[config.mk]
export PLATFORM = ihp-sg13g2
export DESIGN_NAME = gpio_bank_ctrl
export DESIGN_NICKNAME = d
export VERILOG_FILES = /design/src/rtl/gpio_bank_ctrl.sv
export SDC_FILE = /design/constraint.sdc
export NUM_CORES = 2
export LEC_CHECK = 0
export BUFFER_PORTS_ARGS = -buffer_cell sg13g2_buf_2
export CORE_AREA = 18 18 403 406
export DETAILED_ROUTE_END_ITERATION = 6
export DIE_AREA = 0 0 421 424
export HOLD_SLACK_MARGIN = 0.05
export PLACE_DENSITY = 0.77
export REMOVE_ABC_BUFFERS = 1
export SETUP_SLACK_MARGIN = 0.05
export SYNTH_ARGS = -nofsm -noshare
export SYNTH_HDL_FRONTEND = slang
export SYNTH_SLANG_ARGS = --single-unit
[constraint.sdc]
create_clock -name clk -period 22.5 [get_ports clk]
set_clock_uncertainty 0.2 [all_clocks]
set_input_delay 4.5 -clock clk [delete_from_list [all_inputs] [get_ports clk]]
set_output_delay 4.5 -clock clk [all_outputs]
set_load 0.01 [all_outputs]
[src/rtl/gpio_bank_ctrl.sv]
// Purpose : N-bank tristate GPIO controller: per-pin OUT/OE registers, synchronised
//           and debounced inputs, edge-triggered sticky interrupts, one registered irq.
// Latency : request accepted at edge k, response valid from k+1; pad writes visible from k+1;
//           pad change reaches IN after SYNC_STAGES + DEBOUNCE_CYC edges.
// Backpressure: one outstanding transaction; req_ready = !rsp_valid | rsp_ready, and the
//           response (rsp_valid/rsp_rdata) is held until rsp_ready.
//
// Ports:
//   clk, rst                    clock, asynchronous active-high reset
//   req_valid/req_ready         register request handshake
//   req_we/req_bank/req_reg     write enable, bank index, register select
//   req_wdata                   write data (one bank wide)
//   rsp_valid/rsp_ready         response handshake
//   rsp_rdata                   read data (0 for writes and unmapped addresses)
//   pad_in/pad_out/pad_oe       pad levels in, drive values out, output enables
//   irq                         registered OR of all pending bits
//
// Register map per bank: 0 OUT, 1 OE, 2 IN (ro), 3 RISE_EN, 4 FALL_EN, 5 PEND (W1C), 6-7 reserved.
module gpio_bank_ctrl #(
  parameter int BANK_W       = 36,
  parameter int N_BANKS      = 2,
  parameter int SYNC_STAGES  = 2,
  parameter int DEBOUNCE_CYC = 16,
  localparam int BW          = (N_BANKS > 1) ? $clog2(N_BANKS) : 1
) (
  input  logic                        clk,
  input  logic                        rst,
  input  logic                        req_valid,
  output logic                        req_ready,
  input  logic                        req_we,
  input  logic [BW-1:0]               req_bank,
  input  logic [2:0]                  req_reg,
  input  logic [BANK_W-1:0]           req_wdata,
  output logic                        rsp_valid,
  input  logic                        rsp_ready,
  output logic [BANK_W-1:0]           rsp_rdata,
  input  logic [N_BANKS*BANK_W-1:0]   pad_in,
  output logic [N_BANKS*BANK_W-1:0]   pad_out,
  output logic [N_BANKS*BANK_W-1:0]   pad_oe,
  output logic                        irq
);

  localparam int TOT = N_BANKS * BANK_W;
  // Counter only needs to reach DEBOUNCE_CYC-1; the accepting cycle resets it.
  localparam int CW  = (DEBOUNCE_CYC > 1) ? $clog2(DEBOUNCE_CYC) : 1;

  logic [TOT-1:0]    out_q, out_d;
  logic [TOT-1:0]    oe_q, oe_d;
  logic [TOT-1:0]    in_q, in_d;
  logic [TOT-1:0]    rise_q, rise_d;
  logic [TOT-1:0]    fall_q, fall_d;
  logic [TOT-1:0]    pend_q, pend_d;
  logic [TOT-1:0]    sync_q [SYNC_STAGES];
  logic [TOT-1:0]    sync_d [SYNC_STAGES];
  logic [CW-1:0]     cnt_q [TOT];
  logic [CW-1:0]     cnt_d [TOT];
  logic              rsp_valid_q, rsp_valid_d;
  logic [BANK_W-1:0] rsp_rdata_q, rsp_rdata_d;
  logic              irq_q, irq_d;

  logic              acc;
  logic              wr;
  logic [BANK_W-1:0] rd_data;
  logic [TOT-1:0]    w1c;
  logic [TOT-1:0]    synced;
  logic [TOT-1:0]    rise_evt;
  logic [TOT-1:0]    fall_evt;

  assign req_ready = !rsp_valid_q || rsp_ready;
  assign acc       = req_valid && req_ready;
  assign wr        = acc && req_we;
  assign synced    = sync_q[SYNC_STAGES-1];

  // Register file: reads see pre-update state; writes land on the accept edge.
  always_comb begin
    rd_data = '0;
    out_d   = out_q;
    oe_d    = oe_q;
    rise_d  = rise_q;
    fall_d  = fall_q;
    w1c     = '0;
    for (int b = 0; b < N_BANKS; b++) begin
      if (req_bank == BW'(b)) begin
        case (req_reg)
          3'd0: rd_data = out_q[b*BANK_W +: BANK_W];
          3'd1: rd_data = oe_q[b*BANK_W +: BANK_W];
          3'd2: rd_data = in_q[b*BANK_W +: BANK_W];
          3'd3: rd_data = rise_q[b*BANK_W +: BANK_W];
          3'd4: rd_data = fall_q[b*BANK_W +: BANK_W];
          3'd5: rd_data = pend_q[b*BANK_W +: BANK_W];
          default: rd_data = '0;
        endcase
        if (wr) begin
          case (req_reg)
            3'd0: out_d[b*BANK_W +: BANK_W]  = req_wdata;
            3'd1: oe_d[b*BANK_W +: BANK_W]   = req_wdata;
            3'd3: rise_d[b*BANK_W +: BANK_W] = req_wdata;
            3'd4: fall_d[b*BANK_W +: BANK_W] = req_wdata;
            3'd5: w1c[b*BANK_W +: BANK_W]    = req_wdata;
            default: ;
          endcase
        end
      end
    end
  end

  // Response channel: hold until consumed, reload on accept.
  always_comb begin
    rsp_valid_d = rsp_valid_q;
    rsp_rdata_d = rsp_rdata_q;
    if (acc) begin
      rsp_valid_d = 1'b1;
      rsp_rdata_d = req_we ? '0 : rd_data;
    end else if (rsp_ready) begin
      rsp_valid_d = 1'b0;
    end
  end

  // Input synchroniser and debounce.
  always_comb begin
    sync_d[0] = pad_in;
    for (int i = 1; i < SYNC_STAGES; i++) begin
      sync_d[i] = sync_q[i-1];
    end
    in_d = in_q;
    for (int p = 0; p < TOT; p++) begin
      cnt_d[p] = '0;
    end
    if (DEBOUNCE_CYC == 0) begin
      // Bypass: IN tracks the last synchroniser stage in lockstep.
      in_d = sync_q[SYNC_STAGES-2];
    end else begin
      for (int p = 0; p < TOT; p++) begin
        if (synced[p] != in_q[p]) begin
          if (cnt_q[p] == CW'(DEBOUNCE_CYC - 1)) begin
            in_d[p] = synced[p];
          end else begin
            cnt_d[p] = cnt_q[p] + CW'(1);
          end
        end
      end
    end
  end

  // Edge detect on the debounced level; a new edge beats a same-cycle W1C.
  always_comb begin
    rise_evt = ~in_q & in_d & rise_q;
    fall_evt = in_q & ~in_d & fall_q;
    pend_d   = (pend_q & ~w1c) | rise_evt | fall_evt;
    irq_d    = |pend_q;
  end

  always_ff @(posedge clk or posedge rst) begin
    if (rst) begin
      out_q       <= '0;
      oe_q        <= '0;
      in_q        <= '0;
      rise_q      <= '0;
      fall_q      <= '0;
      pend_q      <= '0;
      rsp_valid_q <= 1'b0;
      rsp_rdata_q <= '0;
      irq_q       <= 1'b0;
      for (int i = 0; i < SYNC_STAGES; i++) begin
        sync_q[i] <= '0;
      end
      for (int p = 0; p < TOT; p++) begin
        cnt_q[p] <= '0;
      end
    end else begin
      out_q       <= out_d;
      oe_q        <= oe_d;
      in_q        <= in_d;
      rise_q      <= rise_d;
      fall_q      <= fall_d;
      pend_q      <= pend_d;
      rsp_valid_q <= rsp_valid_d;
      rsp_rdata_q <= rsp_rdata_d;
      irq_q       <= irq_d;
      for (int i = 0; i < SYNC_STAGES; i++) begin
        sync_q[i] <= sync_d[i];
      end
      for (int p = 0; p < TOT; p++) begin
        cnt_q[p] <= cnt_d[p];
      end
    end
  end

  assign rsp_valid = rsp_valid_q;
  assign rsp_rdata = rsp_rdata_q;
  assign pad_out   = out_q;
  assign pad_oe    = oe_q;
  assign irq       = irq_q;

endmodule

* Word-level counts from Yosys, hierarchy flattened
Index checks and enable logic that the tools add are counted.
** Operators by class
- Add/subtract/negate cells :: 72
- Multiply operators :: 0
- Divide/modulo/power cells :: 0
- Order comparisons :: 0
- Eq/ne operators :: 149
- Shifts and indexed selects :: 0
- Muxes and demuxes :: 298
- Bitwise operators :: 11
- Reductions and logical operators :: 15
** Operator list (number)
- $mux W4 :: 144
- $pmux W36 S6 :: 2
- $and A72 B72 Y72 :: 5
- $add A4 B1 Y4 const B :: 72
- $eq A4 B4 Y1 const B :: 72
- $mux W36 :: 6
- $not A72 Y72 :: 3
- $mux W1 :: 146
- $or A72 B72 Y72 :: 2
- $ne A1 B1 Y1 :: 72
- $reduce_or A72 Y1 :: 1
- $reduce_and A3 Y1 :: 8
- $eq A3 B2 Y1 const B :: 2
- $eq A3 B3 Y1 const B :: 2
- $eq A3 B1 Y1 const B :: 1
- $logic_not A3 Y1 :: 1
- $logic_and A1 B1 Y1 :: 2
- $reduce_bool A2 Y1 :: 1
- $logic_not A1 Y1 :: 1
- $logic_or A1 B1 Y1 :: 1
- $not A1 Y1 :: 1
** Storage, ports and cells
- Flip-flop bits (word level) :: 902
- Latch bits :: 0
- Memory bits (writable) :: 0
- Memory bits (read-only) :: 0
- Input bits :: 117
- Output and inout port bits :: 183
- Logic and storage cells :: 632
- Memories :: 0

* Depth between registers and ports, before layout
- Depth in word-level cells :: 10
- Depth in mapped cells :: 9
- Mapped depth without buffers :: 5

* Worst setup path after synthesis
Ideal clock, no wire load.
- Path type :: in2out
- Start point :: in rsp_ready
- End point :: out req_ready
- Data arrival time :: 4677 ps
- Data required time :: 17800 ps
- Path slack :: 13123 ps
- Stages :: 2
- Path buffers :: 1
- Cells stage by stage :: nand2b_2 buf_8
** On the way
- Longest elaborated chain between the ends :: 1
** Ends and longest elaborated chain
- start, declared :: RTL line 35 : input logic rsp_ready,
- $logic_or A1 B1 Y1 :: RTL line 69 : assign req_ready = !rsp_valid_q || rsp_ready;
- end, declared :: RTL line 29 : output logic req_ready,
Every way passes these cells.

* Worst setup path after layout
Ends and elaborated chain as after synthesis.

==> results_dict.tcl <==
set metrics [dict create \
    pin_count 300 \
    first_iter_violations 1905 \
    coreArea_um2 148000 \
    overflow 0 \
    cp_cell_sequence "buf_2, nand2b_2, buf_2" \
    cts_sinks 902 \
    synth_cells 3500 \
    slew_headroom 0.590 \
    slowest_stage "nand2b_2" \
    fp.dieW_um 421 \
    finalInstanceArea_um2 83700 \
    min_path_type "reg -> reg" \
    vias 28000 \
    switching_share 0.175 \
    start_util 0.497 \
    synth.area.top_cells "dfrbpq_1 60%, mux2_1 9.4%, o21ai_1 3.9%" \
    setup_violations 0 \
    grt_pass1_wl_um 231000 \
    synth_comb_area_leader "simple AND/OR/NAND/NOR gates" \
    grt_usage 0.113 \
    total_power_mw 4.40 \
    synth_area_leader_cell "dfrbpq_1" \
    dieArea_um2 179000 \
    diodes 0 \
    p_leak_nw 4720 \
    largest_reg_flops 288 \
    required_ps 17800 \
    nets 4158 \
    h-tree-depth 5 \
    drv_slew 0 \
    switchingPower_uw 769 \
    syn_to_final_growth_pct 13.6 \
    cpPeakStageDelay_ps 180 \
    synth_ff_type "dfrbpq_1" \
    max_freq_mhz 104 \
    violations "max-fanout violations" \
    drc_errors 0 \
    row_count 102 \
    ys_seq_area_frac 0.600 \
    cts_setup_buffers 0 \
    end_kind "output pin" \
    cts_tree "built" \
    synth_compound_area_frac 0.0832 \
    grt_max_degree 17 \
    cap_violations 0 \
    die_y_um 424 \
    peakVddDrop_mv 1.32 \
    ys_warn_count 1 \
    cts-root-buf "buf_16" \
    syn_area_um2 73600 \
    power.density_nw_per_um2 52.6 \
    synth_xor_area_frac 0.0426 \
    grt_pass1_vias 28300 \
    cp_common_cell "buf_2" \
    power_frac_clock 0.378 \
    avgSynthCellArea_um2 21.0 \
    io_buffers 299 \
    antenna_found_initial 0 \
    combPwrFrac 0.064 \
    regMostFlops "cnt_q" \
    ys_ff_latch 902 \
    status "complete, but fails checks" \
    viasPerCell 6.90 \
    finalWirelength_um 159000 \
    ys_types 38 \
    placed_area_um2 74500 \
    gp_congestion 0.531 \
    layout_common_cells "902 x dfrbpq_1, 383 x mux2_1, 373 x nor2_1" \
    max_slew.worst_pin.slew_ps 1030 \
    drive_gt1_frac 0.124 \
    layout_commonest_cell "dfrbpq_1" \
    crit_fanout 6 \
    cts_buffer_depth 4 \
    start_kind "primary input" \
    synthMuxAreaShare 0.0965 \
    dp_hpwl_um 120000 \
    drv_fanout 1 \
    cp.arrival_ps 4870 \
    cts_made_buffers 162 \
    power_frac_seq 0.558 \
    synthSimpleGateAreaFrac 0.118 \
    tap_cells 0 \
    p_int_mw 3.63 \
    rsz0062_at_grt "false" \
    final_hold_viol_count 0 \
    clock_latency_ps 400 \
    ant_nets 0 \
    dr.pass1.iters 5 \
    worst-setup-path-type "in -> out" \
    fin_crit_sh 0.425 \
    setup_tns_ps 0 \
    routedWlPerCell_um 39.3 \
    synth_top_cell_area_share 0.600 \
    clkTransAtPathRegs_ps 20 \
    finalCriticalPeriod_ps 9570 \
    cts_resized 0 \
]
[area by class of cell]
class / count / area (um^2)
Inverter: 48 / 270
Sequential cell: 902 / 44200
Fill cell: 7180 / 64600
Clock buffer: 177 / 8030
Clock inverter: 1 / 7.26
Multi-Input combinational cell: 2240 / 25000
Timing Repair Buffer: 687 / 6140
[what timing repair did]
item                                    in CTS  in global routing
hold endpoints to repair                    67                  0
endpoints found under the setup margin       0                  0
hold buffers                                67                  0
[metrics by stage]
| stage | instances | setup slack [ps] | utilization | hold slack, ps |
|---|---|---|---|---|
| 3_3_place_gp | 3810 | 12930 | 0.503 | -16.2 |
| 4_1_cts | 4055 | 12940 | 0.564 | 56.5 |
| 5_1_grt | 4055 | 12920 | 0.564 | 58.4 |
| 6_report | 4055 | 12930 | 0.564 | 42.2 |
| 2_1_floorplan | 3190 | 2490 | - | -16.4 |
| 3_5_place_dp | 3810 | 12940 | 0.503 | -15.8 |
[final timing paths]
check / start / to / slack [ps] / cells after the start
worst max-delay path: rsp_ready / req_ready / 12930 / 3
worst min-delay path: sync_d[47]$_DFF_PP0_ / synced[47]$_DFF_PP0_ / 40 / 0
worst max register to register: rsp_valid$_DFFE_PP0P_ / pad_out[52]$_DFFE_PP0P_ / 19430 / 6
worst min register to register: sync_d[47]$_DFF_PP0_ / synced[47]$_DFF_PP0_ / 40 / 0
max in group asynchronous: rst / pad_out[69]$_DFFE_PP0P_ / 15680 / 10
min in group asynchronous: rst / sync_d[48]$_DFF_PP0_ / 4300 / 2
[layer usage]
layer | part of all wire | global-route usage | vias to the layer above | wire length [um]
Metal1 | - | - | 13900 | -
Metal2 | 0.50 | 0.268 | 13300 | 79100
Metal3 | 0.46 | 0.188 | 854 | 73200
Metal4 | 0.042 | 0.00402 | 13 | 6730
Metal5 | 0.0027 | 0.000928 | - | 438
[cell families after synthesis]
group                     Yosys count
DFF                               902
xor gates and xnor gates          216
AOI/OAI and AO/OA                 604
and+or+nand+nor                  1033
buffers and inverters             358
muxes                             387
[synth_stat cells (4+ instances only)]
cell,n
a21o_1,33
a21oi_1,90
a221oi_1,63
a22oi_1,103
and2_1,32
buf_1,176
buf_16,21
buf_2,31
buf_4,35
buf_8,47
dfrbpq_1,902
inv_1,45
mux2_1,383
mux4_1,4
nand2_1,181
nand2_2,9
nand2b_1,44
nand3_1,89
nand3b_1,9
nand4_1,79
nor2_1,373
nor2_2,4
nor2b_1,166
nor2b_2,5
nor4_1,20
o21ai_1,315
or2_1,9
xnor2_1,72
xor2_1,144
[critical path, delay by kind of cell]
kind / cells / cell delay (ps)
AND/OR/NAND/NOR: 1 / 180
buffers and inverters: 2 / 190
[power by group through the flow]
stage	registers, mW	clock network (mW)	logic [mW]
final	2.46	1.67	0.281
after global routing	2.47	1.72	0.308
after CTS	2.45	1.66	0.282
after detailed placement	2.47	0	0.272
after global placement	2.47	0	0.266
after floorplan	2.56	0	0.148
(Power assumes the default switching activity.)
